**src/rtl/elevator_pkg.sv**
```systemverilog
// Shared encodings for the single-car elevator controller.
package elevator_pkg;

  // Motor command encodings.
  localparam logic [1:0] AC_STOP = 2'b00;
  localparam logic [1:0] AC_UP   = 2'b10;
  localparam logic [1:0] AC_DOWN = 2'b01;

  typedef enum logic [1:0] {
    IDLE      = 2'd0,
    MOVE_UP   = 2'd1,
    MOVE_DOWN = 2'd2,
    DOOR_OPEN = 2'd3
  } state_t;

  typedef enum logic {
    DIR_UP   = 1'b0,
    DIR_DOWN = 1'b1
  } dir_t;

  // Floor index width; never narrower than one bit.
  function automatic int floor_w(input int n);
    return (n > 2) ? $clog2(n) : 1;
  endfunction

endpackage

```
**src/rtl/elevator_req_bank.sv**
```systemverilog
// Per-floor call latches (car, hall up, hall down) plus the positional
// summaries the scheduler needs: calls above/below/at the car, and calls
// beyond the neighbouring floors for the stop decision.
module elevator_req_bank
  import elevator_pkg::*;
#(
  parameter int NUM_FLOORS = 3,
  parameter int FW         = floor_w(NUM_FLOORS)
) (
  input  logic                  clk,
  input  logic                  rst,
  input  logic [NUM_FLOORS-1:0] car_req,
  input  logic [NUM_FLOORS-1:0] hall_up,
  input  logic [NUM_FLOORS-1:0] hall_dn,
  input  logic [FW-1:0]         pos,
  input  logic                  door_open,
  input  logic [NUM_FLOORS-1:0] clr_car,
  input  logic [NUM_FLOORS-1:0] clr_up,
  input  logic [NUM_FLOORS-1:0] clr_dn,
  output logic [NUM_FLOORS-1:0] car_q,
  output logic [NUM_FLOORS-1:0] up_q,
  output logic [NUM_FLOORS-1:0] dn_q,
  output logic [NUM_FLOORS-1:0] pending,
  output logic                  above,
  output logic                  below,
  output logic                  here,
  output logic                  above_nxt,
  output logic                  below_nxt,
  output logic                  press_here
);

  // Top landing has no up button, bottom landing has no down button.
  localparam logic [NUM_FLOORS-1:0] UP_OK = ~(NUM_FLOORS'(1) << (NUM_FLOORS - 1));
  localparam logic [NUM_FLOORS-1:0] DN_OK = ~NUM_FLOORS'(1);

  logic [NUM_FLOORS-1:0] at_pos, hold, up_in, dn_in;

  assign at_pos     = NUM_FLOORS'(1) << pos;
  assign up_in      = hall_up & UP_OK;
  assign dn_in      = hall_dn & DN_OK;
  // While the door is open, presses at the current landing are swallowed
  // (they only extend the door time) so they never re-arm a call.
  assign hold       = door_open ? at_pos : '0;
  assign press_here = |((car_req | up_in | dn_in) & hold);
  assign pending    = car_q | up_q | dn_q;
  assign here       = |(pending & at_pos);

  // Call latches: a press sets, a clear resets, a press beats a clear.
  always_ff @(posedge clk or posedge rst) begin
    if (rst) begin
      car_q <= '0;
      up_q  <= '0;
      dn_q  <= '0;
    end else begin
      car_q <= (car_req & ~hold) | (car_q & ~clr_car);
      up_q  <= (up_in   & ~hold) | (up_q  & ~clr_up);
      dn_q  <= (dn_in   & ~hold) | (dn_q  & ~clr_dn);
    end
  end

  // Positional summaries relative to pos and to pos+/-1.
  always_comb begin
    above     = 1'b0;
    below     = 1'b0;
    above_nxt = 1'b0;
    below_nxt = 1'b0;
    for (int i = 0; i < NUM_FLOORS; i++) begin
      if (i > int'(pos))     above     = above     | pending[i];
      if (i > int'(pos) + 1) above_nxt = above_nxt | pending[i];
      if (i < int'(pos))     below     = below     | pending[i];
      if (i < int'(pos) - 1) below_nxt = below_nxt | pending[i];
    end
  end

endmodule

```
**src/rtl/elevator_ctrl.sv**
```systemverilog
// Single-car elevator controller: directional sweep scheduler, position
// tracking from landing sensors, and door dwell timer.
module elevator_ctrl
  import elevator_pkg::*;
#(
  parameter  int NUM_FLOORS  = 3,
  parameter  int DOOR_CYCLES = 4,
  localparam int FW          = floor_w(NUM_FLOORS)
) (
  input  logic                  clk,
  input  logic                  rst,
  input  logic [NUM_FLOORS-1:0] floor_sensor,
  input  logic [NUM_FLOORS-1:0] car_req,
  input  logic [NUM_FLOORS-1:0] hall_up,
  input  logic [NUM_FLOORS-1:0] hall_dn,
  output logic [1:0]            ac,
  output logic [FW-1:0]         display,
  output logic                  doorOpen,
  output logic [NUM_FLOORS-1:0] pending
);

  localparam int              CW       = $clog2(DOOR_CYCLES + 1);
  localparam logic [FW-1:0]   TOP      = FW'(NUM_FLOORS - 1);
  localparam logic [CW-1:0]   CNT_LOAD = CW'(DOOR_CYCLES);
  localparam logic [CW-1:0]   CNT_LAST = CW'(1);

  state_t                state, state_d;
  dir_t                  dir, dir_d;
  logic [FW-1:0]         pos, pos_d, pos_up, pos_dn;
  logic [CW-1:0]         cnt, cnt_d;
  logic [NUM_FLOORS-1:0] at_pos, at_up, at_dn;
  logic [NUM_FLOORS-1:0] car_q, up_q, dn_q, clr_car, clr_up, clr_dn;
  logic                  above, below, here, above_nxt, below_nxt, press_here;
  logic                  door, svc_up, arrive_up, arrive_dn, stop_up, stop_dn;

  elevator_req_bank #(.NUM_FLOORS(NUM_FLOORS), .FW(FW)) u_bank (
    .clk        (clk),
    .rst        (rst),
    .car_req    (car_req),
    .hall_up    (hall_up),
    .hall_dn    (hall_dn),
    .pos        (pos),
    .door_open  (door),
    .clr_car    (clr_car),
    .clr_up     (clr_up),
    .clr_dn     (clr_dn),
    .car_q      (car_q),
    .up_q       (up_q),
    .dn_q       (dn_q),
    .pending    (pending),
    .above      (above),
    .below      (below),
    .here       (here),
    .above_nxt  (above_nxt),
    .below_nxt  (below_nxt),
    .press_here (press_here)
  );

  assign door    = (state == DOOR_OPEN);
  assign pos_up  = pos + 1'b1;
  assign pos_dn  = pos - 1'b1;
  assign at_pos  = NUM_FLOORS'(1) << pos;
  assign at_up   = NUM_FLOORS'(1) << pos_up;
  assign at_dn   = NUM_FLOORS'(1) << pos_dn;
  assign display = pos;

  // Keep the current heading while calls remain ahead of it, else turn.
  assign svc_up  = (dir == DIR_UP) ? above : !below;

  // Only the next landing in the direction of travel counts as arrival.
  assign arrive_up = (pos != TOP) && |(floor_sensor & at_up);
  assign arrive_dn = (pos != '0)  && |(floor_sensor & at_dn);
  assign stop_up   = |((car_q | up_q) & at_up) || !above_nxt || (pos_up == TOP);
  assign stop_dn   = |((car_q | dn_q) & at_dn) || !below_nxt || (pos_dn == '0);

  // State, position, heading and door timer registers.
  always_ff @(posedge clk or posedge rst) begin
    if (rst) begin
      state <= IDLE;
      pos   <= '0;
      dir   <= DIR_UP;
      cnt   <= '0;
    end else begin
      state <= state_d;
      pos   <= pos_d;
      dir   <= dir_d;
      cnt   <= cnt_d;
    end
  end

  // Next-state: sweep scheduling, arrival handling and door dwell.
  always_comb begin
    state_d = state;
    pos_d   = pos;
    dir_d   = dir;
    cnt_d   = cnt;
    case (state)
      IDLE: begin
        if (here) begin
          state_d = DOOR_OPEN;
          cnt_d   = CNT_LOAD;
        end else if (above && (dir == DIR_UP || !below)) begin
          state_d = MOVE_UP;
          dir_d   = DIR_UP;
        end else if (below) begin
          state_d = MOVE_DOWN;
          dir_d   = DIR_DOWN;
        end
      end
      MOVE_UP: begin
        if (arrive_up) begin
          pos_d = pos_up;
          if (stop_up) begin
            state_d = DOOR_OPEN;
            cnt_d   = CNT_LOAD;
          end
        end
      end
      MOVE_DOWN: begin
        if (arrive_dn) begin
          pos_d = pos_dn;
          if (stop_dn) begin
            state_d = DOOR_OPEN;
            cnt_d   = CNT_LOAD;
          end
        end
      end
      DOOR_OPEN: begin
        dir_d = svc_up ? DIR_UP : DIR_DOWN;
        if (press_here) begin
          cnt_d = CNT_LOAD;
        end else if (cnt == CNT_LAST) begin
          state_d = IDLE;
          cnt_d   = '0;
        end else begin
          cnt_d = cnt - 1'b1;
        end
      end
      default: state_d = IDLE;
    endcase
  end

  // Calls served while the door is open at the current landing.
  always_comb begin
    clr_car = '0;
    clr_up  = '0;
    clr_dn  = '0;
    if (door) begin
      clr_car = at_pos;
      if (pos == TOP)      clr_dn = at_pos;
      else if (pos == '0)  clr_up = at_pos;
      else if (svc_up)     clr_up = at_pos;
      else                 clr_dn = at_pos;
    end
  end

  // Outputs decoded from the state register.
  always_comb begin
    ac       = AC_STOP;
    doorOpen = 1'b0;
    case (state)
      MOVE_UP:   ac       = AC_UP;
      MOVE_DOWN: ac       = AC_DOWN;
      DOOR_OPEN: doorOpen = 1'b1;
      default:   ac       = AC_STOP;
    endcase
  end

endmodule
```
**config.mk**
```make
export PLATFORM = asap7
export DESIGN_NAME = elevator_ctrl
export DESIGN_NICKNAME = d
export VERILOG_FILES = /design/src/rtl/elevator_pkg.sv /design/src/rtl/elevator_req_bank.sv /design/src/rtl/elevator_ctrl.sv
export SDC_FILE = /design/constraint.sdc
export NUM_CORES = 1
export LEC_CHECK = 0
export BUFFER_PORTS_ARGS = -buffer_cell BUFx2_ASAP7_75t_R
export CORE_MARGIN = 1
export CORE_UTILIZATION = 60
export CORNER = TC
export CTS_CLUSTER_SIZE = 20
export DETAILED_ROUTE_END_ITERATION = 10
export PLACE_DENSITY = 0.81
export SLEW_MARGIN = 40
export SYNTH_ARGS = -nofsm -noshare
export SYNTH_HDL_FRONTEND = slang
export SYNTH_SLANG_ARGS = --single-unit
```
**constraint.sdc**
```tcl
# times in ps, capacitances in fF
create_clock -name clk -period 760 [get_ports clk]
set_clock_uncertainty 20 [all_clocks]
set_input_delay 76 -clock clk [delete_from_list [all_inputs] [get_ports clk]]
set_output_delay 76 -clock clk [all_outputs]
set_load 2 [all_outputs]
```
**asap7_excerpts/config.mk**
```make
# From asap7/config.mk (excerpt)
# A value set with ?= is a default, which the design's own settings replace.
export DONT_USE_CELLS          = *x1p*_ASAP7* *xp*_ASAP7*
export DONT_USE_CELLS          += SDF* ICG*
export MIN_ROUTING_LAYER       ?= M2
export MIN_CLK_ROUTING_LAYER   ?= M4
export MAX_ROUTING_LAYER       ?= M7
```
**asap7_excerpts/tech.lef**
```lef
# From asap7/lef/asap7_tech_1x_201209.lef (excerpt)
LAYER M2
  TYPE ROUTING ;
  DIRECTION HORIZONTAL ;
  WIDTH 0.018 ;
  PITCH 0.045 0.036 ;
END M2
LAYER M3
  TYPE ROUTING ;
  DIRECTION VERTICAL ;
  PITCH 0.036 ;
  WIDTH 0.018 ;
END M3
LAYER M4
  TYPE ROUTING ;
  DIRECTION HORIZONTAL ;
  PITCH 0.048 ;
  WIDTH 0.024 ;
END M4
LAYER M5
  TYPE ROUTING ;
  DIRECTION VERTICAL ;
  PITCH 0.048 ;
  WIDTH 0.024 ;
END M5
LAYER M6
  TYPE ROUTING ;
  DIRECTION HORIZONTAL ;
  PITCH 0.064 ;
  WIDTH 0.032 ;
END M6
LAYER M7
  TYPE ROUTING ;
  DIRECTION VERTICAL ;
  PITCH 0.064 ;
  WIDTH 0.032 ;
  TYPE ROUTING ;
  DIRECTION VERTICAL ;
END M7
# From asap7/lef/asap7sc7p5t_28_R_1x_220121a.lef (excerpt)
SITE asap7sc7p5t
  CLASS CORE ;
  SIZE 0.054 BY 0.270 ;
END asap7sc7p5t
```
**asap7_excerpts/setRC.tcl**
```tcl
# From asap7/setRC.tcl (excerpt)
# kohm/um and fF/um, for estimates until the routed wires are extracted.
set_layer_rc -layer M2 -resistance 4.62311E-02 -capacitance 1.84542E-01
set_layer_rc -layer M3 -resistance 3.63251E-02 -capacitance 1.53955E-01
set_layer_rc -layer M4 -resistance 2.03083E-02 -capacitance 1.89434E-01
set_layer_rc -layer M5 -resistance 1.93005E-02 -capacitance 1.71593E-01
set_layer_rc -layer M6 -resistance 1.18619E-02 -capacitance 1.76146E-01
set_layer_rc -layer M7 -resistance 1.25311E-02 -capacitance 1.47030E-01
set_wire_rc -signal -resistance 3.23151E-02 -capacitance 1.73323E-01
set_wire_rc -clock -resistance 5.13971E-02 -capacitance 1.44549E-01
```
**asap7_excerpts/cells.lib**
```liberty
/* Excerpt of the cell library that the flow read, with its values unchanged. It holds, for a
   selection of cell families, the type with the most instances after synthesis of run 1. Some cells
   of the worst setup path after layout of run 1 are included. Delay tables are given for some arcs
   of that path, cut to the rows and columns near its slews and loads. Of an arc's conditions, only
   those that set its delay on the path are kept. Units and nominal conditions, the same in each
   file, are given once. Everything else is left out. */
/* asap7/lib/NLDM/asap7sc7p5t_AO_RVT_TT_nldm_211120.lib.gz */
library (asap7sc7p5t_AO_RVT_TT_nldm_211120) {
  delay_model : table_lookup;
  capacitive_load_unit (1,ff);
  leakage_power_unit : "1pW";
  time_unit : "1ps";
  voltage_unit : "1V";
  input_threshold_pct_fall : 50;
  input_threshold_pct_rise : 50;
  nom_temperature : 25;
  nom_voltage : 0.7;
  output_threshold_pct_fall : 50;
  output_threshold_pct_rise : 50;
  slew_lower_threshold_pct_fall : 10;
  slew_lower_threshold_pct_rise : 10;
  slew_upper_threshold_pct_fall : 90;
  slew_upper_threshold_pct_rise : 90;
  operating_conditions (PVT_0P7V_25C) {
    process : 1;
    temperature : 25;
    voltage : 0.7;
  }
  lu_table_template (delay_template_7x7_x1) {
    variable_1 : input_net_transition;
    variable_2 : total_output_net_capacitance;
  }
  cell (AO21x1_ASAP7_75t_R) {
    area : 0.08748;
    leakage_power () {
      value : 121.333;
    }
    pin (Y) {
      direction : output;
      function : "(A1 * A2) + (B)";
      timing () {
        related_pin : "B";
        timing_sense : positive_unate;
        timing_type : combinational;
        when : "(!A1 * A2)";
        cell_fall (delay_template_7x7_x1) {
          index_1 ("10, 20");
          index_2 ("0.72, 1.44");
          values ( \
            "22.0584, 25.1099", \
            "24.6174, 27.6486" \
          );
        }
      }
    }
    pin (A1) {
      direction : input;
      capacitance : 0.556025;
      rise_capacitance : 0.556025;
      fall_capacitance : 0.547479;
    }
    pin (A2) {
      direction : input;
      capacitance : 0.57002;
      rise_capacitance : 0.57002;
      fall_capacitance : 0.56961;
    }
    pin (B) {
      direction : input;
      capacitance : 0.570737;
      rise_capacitance : 0.56451;
      fall_capacitance : 0.570737;
    }
  }
  cell (AO22x1_ASAP7_75t_R) {
    area : 0.13122;
    pin (Y) {
      direction : output;
      function : "(A1 * A2) + (B1 * B2)";
      timing () {
        related_pin : "A1";
        timing_sense : positive_unate;
        timing_type : combinational;
        when : "(A2 * !B1 * B2)";
        cell_fall (delay_template_7x7_x1) {
          index_1 ("10, 20");
          index_2 ("0.72, 1.44");
          values ( \
            "26.6004, 29.9114", \
            "29.2917, 32.5972" \
          );
        }
      }
      timing () {
        related_pin : "A2";
        timing_sense : positive_unate;
        timing_type : combinational;
        when : "(A1 * !B1 * B2)";
        cell_fall (delay_template_7x7_x1) {
          index_1 ("20, 40, 80, 160");
          index_2 ("0.72, 1.44");
          values ( \
            "28.4602, 31.7514", \
            "33.1199, 36.4404", \
            "40.1289, 43.6502", \
            "49.9659, 53.7622" \
          );
        }
      }
    }
    pin (A1) {
      direction : input;
      capacitance : 0.373286;
      rise_capacitance : 0.373286;
      fall_capacitance : 0.372736;
    }
    pin (A2) {
      direction : input;
      capacitance : 0.408576;
      rise_capacitance : 0.404259;
      fall_capacitance : 0.408576;
    }
    pin (B1) {
      direction : input;
      capacitance : 0.396932;
      rise_capacitance : 0.396932;
      fall_capacitance : 0.391589;
    }
    pin (B2) {
      direction : input;
      capacitance : 0.423442;
      rise_capacitance : 0.423442;
      fall_capacitance : 0.423239;
    }
  }
  cell (AOI22x1_ASAP7_75t_R) {
    area : 0.1458;
    pin (Y) {
      direction : output;
      function : "(!A1 * !B1) + (!A1 * !B2) + (!A2 * !B1) + (!A2 * !B2)";
      timing () {
        related_pin : "B1";
        timing_sense : negative_unate;
        timing_type : combinational;
        when : "(!A1 * A2 * B2)";
        cell_rise (delay_template_7x7_x1) {
          index_1 ("10, 20, 40");
          index_2 ("0.72, 1.44, 2.88");
          values ( \
            "13.9653, 16.807, 22.4304", \
            "16.6124, 19.5234, 25.144", \
            "20.7776, 24.1448, 30.409" \
          );
        }
      }
    }
    pin (A1) {
      direction : input;
      capacitance : 1.07125;
      rise_capacitance : 1.07125;
      fall_capacitance : 1.05369;
    }
    pin (A2) {
      direction : input;
      capacitance : 1.20547;
      rise_capacitance : 1.20541;
      fall_capacitance : 1.20547;
    }
    pin (B1) {
      direction : input;
      capacitance : 0.977455;
      rise_capacitance : 0.977455;
      fall_capacitance : 0.976512;
    }
    pin (B2) {
      direction : input;
      capacitance : 1.12135;
      rise_capacitance : 1.10734;
      fall_capacitance : 1.12135;
    }
  }
}
/* asap7/lib/NLDM/asap7sc7p5t_INVBUF_RVT_TT_nldm_220122.lib.gz */
library (asap7sc7p5t_INVBUF_RVT_TT_nldm_211120) {
  cell (INVx1_ASAP7_75t_R) {
    area : 0.04374;
    leakage_power () {
      value : 51.1588;
    }
    pin (Y) {
      direction : output;
      function : "!A";
    }
    pin (A) {
      direction : input;
      capacitance : 0.619928;
      rise_capacitance : 0.619928;
      fall_capacitance : 0.619647;
    }
  }
}
/* asap7/lib/NLDM/asap7sc7p5t_SEQ_RVT_TT_nldm_220123.lib */
library (asap7sc7p5t_SEQ_RVT_TT_nldm_220123) {
  lu_table_template (delay_template_7x7) {
    variable_1 : input_net_transition;
    variable_2 : total_output_net_capacitance;
  }
  cell (DFFASRHQNx1_ASAP7_75t_R) {
    area : 0.37908;
    leakage_power () {
      value : 288.555;
    }
    pin (QN) {
      direction : output;
      function : "IQN";
      timing () {
        related_pin : "CLK";
        timing_sense : non_unate;
        timing_type : rising_edge;
        cell_fall (delay_template_7x7) {
          index_1 ("20, 40");
          index_2 ("11.52, 23.04");
          values ( \
            "107.359, 146.133", \
            "113.046, 151.79" \
          );
        }
      }
    }
    pin (CLK) {
      direction : input;
      capacitance : 0.462899;
      rise_capacitance : 0.462899;
      fall_capacitance : 0.461096;
    }
    pin (D) {
      direction : input;
      capacitance : 0.561679;
      rise_capacitance : 0.561679;
      fall_capacitance : 0.558755;
    }
    pin (RESETN) {
      direction : input;
      capacitance : 0.73979;
      rise_capacitance : 0.73979;
      fall_capacitance : 0.737324;
    }
    pin (SETN) {
      direction : input;
      capacitance : 1.07945;
      rise_capacitance : 1.07724;
      fall_capacitance : 1.07945;
    }
    ff (IQN,IQNN) {
      clear : "!SETN";
      clocked_on : "CLK";
      next_state : "!D";
      preset : "!RESETN";
    }
  }
}
/* asap7/lib/NLDM/asap7sc7p5t_SIMPLE_RVT_TT_nldm_211120.lib.gz */
library (asap7sc7p5t_SIMPLE_RVT_TT_nldm_211120) {
  lu_table_template (delay_template_7x7_x1) {
    variable_1 : input_net_transition;
    variable_2 : total_output_net_capacitance;
  }
  cell (AND2x2_ASAP7_75t_R) {
    area : 0.08748;
    leakage_power () {
      value : 149.786;
    }
    pin (Y) {
      direction : output;
      function : "(A * B)";
      timing () {
        related_pin : "A";
        timing_sense : positive_unate;
        timing_type : combinational;
        cell_fall (delay_template_7x7_x1) {
          index_1 ("80, 160, 320");
          index_2 ("1.44, 2.88");
          values ( \
            "42.0096, 45.4473", \
            "56.0245, 59.8294", \
            "75.3548, 79.7091" \
          );
        }
      }
    }
    pin (A) {
      direction : input;
      capacitance : 0.483326;
      rise_capacitance : 0.483326;
      fall_capacitance : 0.470103;
    }
    pin (B) {
      direction : input;
      capacitance : 0.526322;
      rise_capacitance : 0.526025;
      fall_capacitance : 0.526322;
    }
  }
  cell (OR4x1_ASAP7_75t_R) {
    area : 0.10206;
    pin (Y) {
      direction : output;
      function : "(A) + (B) + (C) + (D)";
      timing () {
        related_pin : "D";
        timing_sense : positive_unate;
        timing_type : combinational;
        cell_fall (delay_template_7x7_x1) {
          index_1 ("5, 10, 20");
          index_2 ("2.88, 5.76");
          values ( \
            "47.3437, 58.3922", \
            "48.3407, 59.393", \
            "50.2253, 61.2706" \
          );
        }
      }
    }
    pin (A) {
      direction : input;
      capacitance : 0.596175;
      rise_capacitance : 0.596175;
      fall_capacitance : 0.592498;
    }
    pin (B) {
      direction : input;
      capacitance : 0.551855;
      rise_capacitance : 0.541074;
      fall_capacitance : 0.551855;
    }
    pin (C) {
      direction : input;
      capacitance : 0.547777;
      rise_capacitance : 0.537029;
      fall_capacitance : 0.547777;
    }
    pin (D) {
      direction : input;
      capacitance : 0.567232;
      rise_capacitance : 0.554792;
      fall_capacitance : 0.567232;
    }
  }
}
```
# == Cells and area after synthesis of run 1, for the excerpt's cell types ==
# synth_cells_by_type
cell_type,n,total_area_um2
INVx1,17,0.744
AO21x1,16,1.400
DFFASRHQNx1,15,5.686
AND2x2,9,0.787
AO22x1,2,0.262
OR4x1,2,0.204
AOI22x1,1,0.146
types not in the excerpt (30),67,7.538
total,129,16.767

# == Cell delays on the worst setup path of the routed design of run 1 ==
# With extracted wires. A load is pins plus wire; the timer also models wire resistance, so a delay can differ from the table's value at that load.
# layout_launch
path_kind,flip-flop to flip-flop
launch_clk_at_ps,42.8
# layout_arcs
cell_type,pins,edge_in_out,input_wire_delay_ps,input_transition_ps,fanout,load_cap_fF,cell_delay_ps,t_out_ps
DFFASRHQNx1,CLK to QN,rise to fall,0.0,26.7,16,13.83,114.8,157.6
AND2x2,A to Y,fall to fall,4.3,115.3,1,0.39,45.6,207.5
AO22x1,A1 to Y,fall to fall,0.0,10.8,1,0.74,26.9,234.4
OR4x1,D to Y,fall to fall,0.1,14.0,6,4.92,56.7,291.1
AO22x1,A2 to Y,fall to fall,0.5,44.5,1,0.67,33.7,325.2
AO21x1,B to Y,fall to fall,0.1,13.6,1,1.08,24.5,349.7
AOI22x1,B1 to Y,fall to rise,0.1,13.6,1,0.60,14.4,364.3
# layout_capture
t_arrival_ps,364.3
required_ps,764.7
slack_ps,400.4

==> results of run 1 <==
## path summary, 6_finish.rpt
| path | slack (ps) | cells after the start | end |
|---|---|---|---|
| setup reg to reg | 400 | 6 | dir$_DFFE_PP0P_ |
| max in group asynchronous | 657 | 2 | display[1]$_DFFE_PP0P_ |
| hold reg to reg | 46 | 1 | cnt[2]$_DFFE_PP0P_ |
| hold / removal | 30 | 3 | u_bank.up_q[0]$_DFF_PP0_ |
| setup / recovery | 400 | 6 | dir$_DFFE_PP0P_ |
| min in group asynchronous | 38 | 2 | u_bank.up_q[0]$_DFF_PP0_ |
## critical path, stage by stage (launching register included)
cell and delay, ps:
DFFASRHQNx1 115, AND2x2 46, AO22x1 27, OR4x1 57
AO22x1 34, AO21x1 24, AOI22x1 14
## synthesized netlist by cell type
library cell / count
AND5x1: 2
AOI22x1: 1
AND2x2: 9
AO21x1: 16
INVx4: 1
OR2x6: 1
BUFx3: 1
OAI21x1: 1
NOR2x1: 3
OAI22x1: 1
OR4x1: 2
AND4x1: 4
INVx8: 1
OR2x2: 1
BUFx2: 2
OA22x2: 1
BUFx12f: 1
AO211x2: 1
AO32x2: 1
OA31x2: 1
AO22x1: 2
BUFx6f: 1
NAND2x1: 5
TIEHIx1: 1
OA211x2: 2
OA21x2: 7
INVx1: 17
AND3x1: 8
AOI21x1: 4
OR3x1: 7
NAND3x1: 1
INVx2: 1
DFFASRHQNx1: 15
AOI211x1: 2
NOR2x2: 1
AND3x2: 1
XNOR2x2: 3
## cells by family after synthesis
family	after synthesis
buffers and inverters	25
other	1
AO/OA/AOI/OAI	40
flip-flops	15
AND/OR/NAND/NOR	45
XOR/XNOR	3
## registers in the layout, indices dropped and copies added (netlist names)
name	flops
state	2
dir	1
u_bank.dn_q	2
u_bank.car_q	3
display	2
u_bank.up_q	2
cnt	3
## through the flow
step           area (sq um)  std cells
2_1_floorplan          17.4        143
3_3_place_gp           19.2        195
6_report               19.5        199
5_1_grt                19.5        199
3_5_place_dp           19.2        195
4_1_cts                19.5        199
## cells in the final DEF, fill, tap and decap left out, types with 4 or more instances in the layout
cell type     n
AND2x2        9
NAND2x1       5
AND3x1        8
OR3x1         7
AO21x1       16
OA21x2        7
AOI21x1       4
INVx1        17
DFFASRHQNx1  15
AND4x1        4
BUFx2        23
TIEHIx1      15
## power by group through the flow
stage / combinational [uW] / sequential (uW) / clock [uW]
2_1_floorplan: 110 / 53.3 / 0
5_1_grt: 112 / 64.3 / 13.5
4_1_cts: 108 / 62.9 / 12.8
3_5_place_dp: 107 / 63.7 / 0
6_report: 108 / 63.1 / 12.7
3_3_place_gp: 106 / 63.5 / 0
## per-layer routing
metal | share of wire [%] | global-route usage, % | vias to the layer above | wire length [microns]
M3 | 50 | 15.2 | 69 | 150
M5 | 4.3 | 3.07 | 0 | 13
M1 | - | - | 497 | -
M4 | 10 | 2.76 | 15 | 31
M6 | 0 | 0 | 0 | 0
M2 | 35 | 15.8 | 688 | 107
M7 | 0 | 0 | - | 0
## cell type report
cell class | count | area (sq um) | area share (%)
tie cells | 15 | 0.656 | 3.36
multi-input cells | 88 | 9.36 | 47.9
flip-flops and latches | 15 | 5.69 | 29.1
well taps | 38 | 1.11 | 5.68
inverters | 20 | 1.04 | 5.30
repair buffers | 19 | 1.39 | 7.09
clock buffers | 4 | 0.292 | 1.49
==> flow_summary.toml, run 1 <==
[outcome]
outcome = "complete, no violations"

[synth]
yosys-top-cells-area = "DFFASRHQNx1 34%, AO21x1 8.3%, AND2x2 4.7%"
ys_types = 37
synth-simple-area-share_pct = 25.7
netlist.area_leader.share_pct = 33.9
synth_area_leader_cell = "DFFASRHQNx1"
synth_comb_area_leader = "compound AO/OA/AOI/OAI gates"
synthAdderAreaFrac_pct = 0
yosysWarnings = 1
synth-compound-area-share_pct = 27.2
netlist_area_sq_um = 16.8
synth_xor_area_share_pct = 2.87
ys_ff_latch = 15
ys_seq_area_share_pct = 33.9
syn_inst = 129
synth.avg_cell_area_sq_um = 0.130

[sta]
finalCritPeriodShare_pct = 47.3
maxSlewViolCount = 0
finalCriticalPeriod_ps = 360
hold_viol = 0
holdWs_ps = 29.6
timing.final.ws_setup_ps = 400
rsz0062_at_grt = "no"
slew_headroom_pct = 56.5
setup_viol = 0
timing.fmax_mhz = 2780
worst_pin_slew_ps = 139
tns_ps = 0

[worst_setup_path]
reg2reg_from = "display[0]$_DFFE_PP0P_"
endpoint_kind = "flop"
startpoint_type = "flop"
cp.arrival_ps = 364
criticalPathCategory = "flop to flop"
setup.worst_path.start = "display[0]$_DFFE_PP0P_"
critPathRequiredTime_ps = 765
crit_fanout = 16

[clock_tree]
cts_buffers = 3
cts_resized = 0
clock_latency_ps = 43
ctsHoldBuffers = 0
ctsHtreeMaxLevel = 1
cts_max_path_buffers = 2
clkTransAtPathRegs_ps = 27
clock-root-buffer = "BUFx2"
cts.sinks = 15
tritoncts = "built"
post-cts-setup-buffers = 0

[final_layout]
n_fill_cell = 141
post-route-util_pct = 72.7
layout-drive-gt1-share_pct = 34.2
antennaDiodeCount = 0
layout.nets = 176
area_growth_pct = 16.4

[grt]
grt_pass1_vias = 1220
grt_overflow_total = 0
grt_pass1_wl_microns = 503
grtUsageTotal_pct = 7.49
grt_max_degree = 19

[floorplan]
die_x_microns = 7.29
initial_core_util_pct = 62.4
rows = 19
placeableCoreArea_sq_um = 26.9
die_h_microns = 7.29
die-area_sq_um = 53.1
io-pin-count = 22

[placed_design]
io_buffers = 19
place_congestion = 0.506
place_ws_ps = 401
place.detailed.hpwl_microns = 230

[flow_run]
maxCapViolCount = 0

[power_and_ir_drop]
seqPwrFrac_pct = 34.4
pwr_density_cell_nw_per_um2 = 9410
vdd_drop_max_mv = 3.38
p_leak_uw = 0.0135
combPwrFrac_pct = 58.7
switchingPower_uw = 80.4
p_clk_share_pct = 6.9
intPower_uw = 103
p_total_uw = 184
power_switching_share_pct = 43.8

[routing]
viasPerCell = 6.38
drc = 0
num_vias = 1269
drt_wl_total_microns = 302
ant_nets = 0
dr.pass1.iters = 2
wl_per_cell_microns = 1.52
drt_iter0_drc = 25

[worst_hold_path]
hp-start = "hall_up[0]"
hold_path_class = "primary input to flop"
No activity file was read; power rests on OpenSTA's default activity.
==> run 2: changes to the inputs <==
--- a/config.mk
+++ b/config.mk
@@ -7,11 +7,11 @@
 export LEC_CHECK = 0
 export BUFFER_PORTS_ARGS = -buffer_cell BUFx2_ASAP7_75t_R
 export CORE_MARGIN = 1
-export CORE_UTILIZATION = 60
+export CORE_UTILIZATION = 50
 export CORNER = TC
 export CTS_CLUSTER_SIZE = 20
 export DETAILED_ROUTE_END_ITERATION = 10
-export PLACE_DENSITY = 0.81
+export PLACE_DENSITY = 0.72
 export SLEW_MARGIN = 40
 export SYNTH_ARGS = -nofsm -noshare
 export SYNTH_HDL_FRONTEND = slang
==> constraint.sdc (replaced) <==
# times in ps, capacitances in fF
create_clock -name clk -period 327 [get_ports clk]
set_clock_uncertainty 20 [all_clocks]
set_input_delay 32.7 -clock clk [delete_from_list [all_inputs] [get_ports clk]]
set_output_delay 32.7 -clock clk [all_outputs]
set_load 2 [all_outputs]
==> flow_summary.toml, run 2 (synthesis gave the netlist of run 1 again) <==
[routing]
drc = 0
num_vias = 1325
wl_per_cell_microns = 1.46
drt_wl_total_microns = 322
dr.pass1.iters = 4
ant_nets = 0
viasPerCell = 6.02
drt_iter0_drc = 35

[sta]
maxSlewViolCount = 0
hold_viol = 0
timing.fmax_mhz = 3280
tns_ps = 0
finalCriticalPeriod_ps = 305
slew_headroom_pct = 61.3
timing.final.ws_setup_ps = 22.5
rsz0062_at_grt = "no"
finalCritPeriodShare_pct = 93.1
holdWs_ps = 2.63
worst_pin_slew_ps = 124
setup_viol = 0

[clock_tree]
cts_max_path_buffers = 2
cts_buffers = 3
tritoncts = "built"
clock-root-buffer = "BUFx2"
ctsHtreeMaxLevel = 1
clkTransAtPathRegs_ps = 27
cts.sinks = 15
clock_latency_ps = 43

[grt]
grtUsageTotal_pct = 7.00
grt_pass1_vias = 1220
grt_pass1_wl_microns = 534
grt_overflow_total = 0
grt_max_degree = 16

[floorplan]
die_x_microns = 7.79
die-area_sq_um = 60.7
rows = 21
io-pin-count = 22
placeableCoreArea_sq_um = 32.5
die_h_microns = 7.79
initial_core_util_pct = 51.7

[worst_setup_path]
ff2ff_path_depth = 7
endpoint_kind = "flop"
reg2reg_to = "cnt[1]$_DFFE_PP0P_"
startpoint_type = "flop"
criticalPathCategory = "flop to flop"
critPathCapture = "cnt[1]$_DFFE_PP0P_"
reg2reg_from = "display[0]$_DFFE_PP0P_"
crit_fanout = 4
critPathRequiredTime_ps = 333
setup.worst_path.start = "display[0]$_DFFE_PP0P_"
regToRegSetupSlack_ps = 22
cp.arrival_ps = 311

[final_layout]
seqCellArea_sq_um = 5.69
multi_input_area_sq_um = 9.36
layout_commonest_cell = "BUFx2"
layout.nets = 193
antennaDiodeCount = 0
layout-drive-gt1-share_pct = 40.4
top_regs = "cnt x3, u_bank.car_q x3"
post-route-util_pct = 65.1
area_growth_pct = 26.0
n_fill_cell = 172
mostFrequentLayoutCells = "31 x BUFx2, 17 x INVx1, 16 x AO21x1, 15 x DFFASRHQNx1, 15 x TIEHIx1"

[placed_design]
place_ws_ps = 11.2
place.detailed.hpwl_microns = 256
place_congestion = 0.492
io_buffers = 19

[power_and_ir_drop]
pwr_density_cell_nw_per_um2 = 21500
p_total_uw = 454
vdd_drop_max_mv = 12.0
p_leak_uw = 0.0153

[worst_hold_path]
hold_path_class = "primary input to flop"

[flow_run]
maxCapViolCount = 0

[outcome]
outcome = "complete, no violations"
run 2: metal layers:
layer / up-vias / global-route usage, % / wire, microns
M1: 531 / - / -
M2: 713 / 15.3 / 119
M3: 70 / 14.5 / 161
M4: 11 / 2.17 / 33
M5: 0 / 2.25 / 7
M6: 0 / 0 / 0
M7: - / 0 / 0
run 2: cell type report:
type,count,share of cell area [%]
tie cells,15,3.11
clock buffers,4,1.38
well taps,42,5.80
flip-flops and latches,15,26.9
multi-input cells,88,44.3
inverters,20,4.90
repair buffers,36,13.6
run 2: per-stage QoR:
step	instance area [sq um]	instances
floorplan	17.4	143
global placement	20.1	207
detailed placement	20.1	207
CTS	21.0	219
global route	21.1	220
finish	21.1	220
run 2: how the worst min path moves through the flow:
stage	from	endpoint	slack, ps	cells past startpoint
floorplan	car_req[0]	u_bank.car_q[0]$_DFF_PP0_	17	2
global placement	hall_up[0]	u_bank.up_q[0]$_DFF_PP0_	37	3
detailed placement	hall_up[0]	u_bank.up_q[0]$_DFF_PP0_	38	3
CTS	car_req[0]	u_bank.car_q[0]$_DFF_PP0_	2	4
global route	car_req[0]	u_bank.car_q[0]$_DFF_PP0_	0.6	4
finish	car_req[0]	u_bank.car_q[0]$_DFF_PP0_	3	4
run 2: critical path, stage by stage (launching register included):
cell	delay, ps
DFFASRHQNx1	73
BUFx3	31
AND3x1	16
OR3x1	28
AO21x1	28
AND4x1	29
NAND2x1	28
OA31x2	33
run 2: report_power, final:
group          internal (uW)  switching, uW  total, uW
clock                   12.4           16.6       29.1
sequential              94.7           28.5        123
combinational            155            147        302
total                    262            192        454
run 2: timing repair:
action | 4_1_cts | 5_1_grt
setup buffers | 0 | 1
hold buffers | 8 | 0
resized for setup | 0 | 0
endpoints found under the setup margin | 0 | 2
hold endpoints to repair | 22 | 0
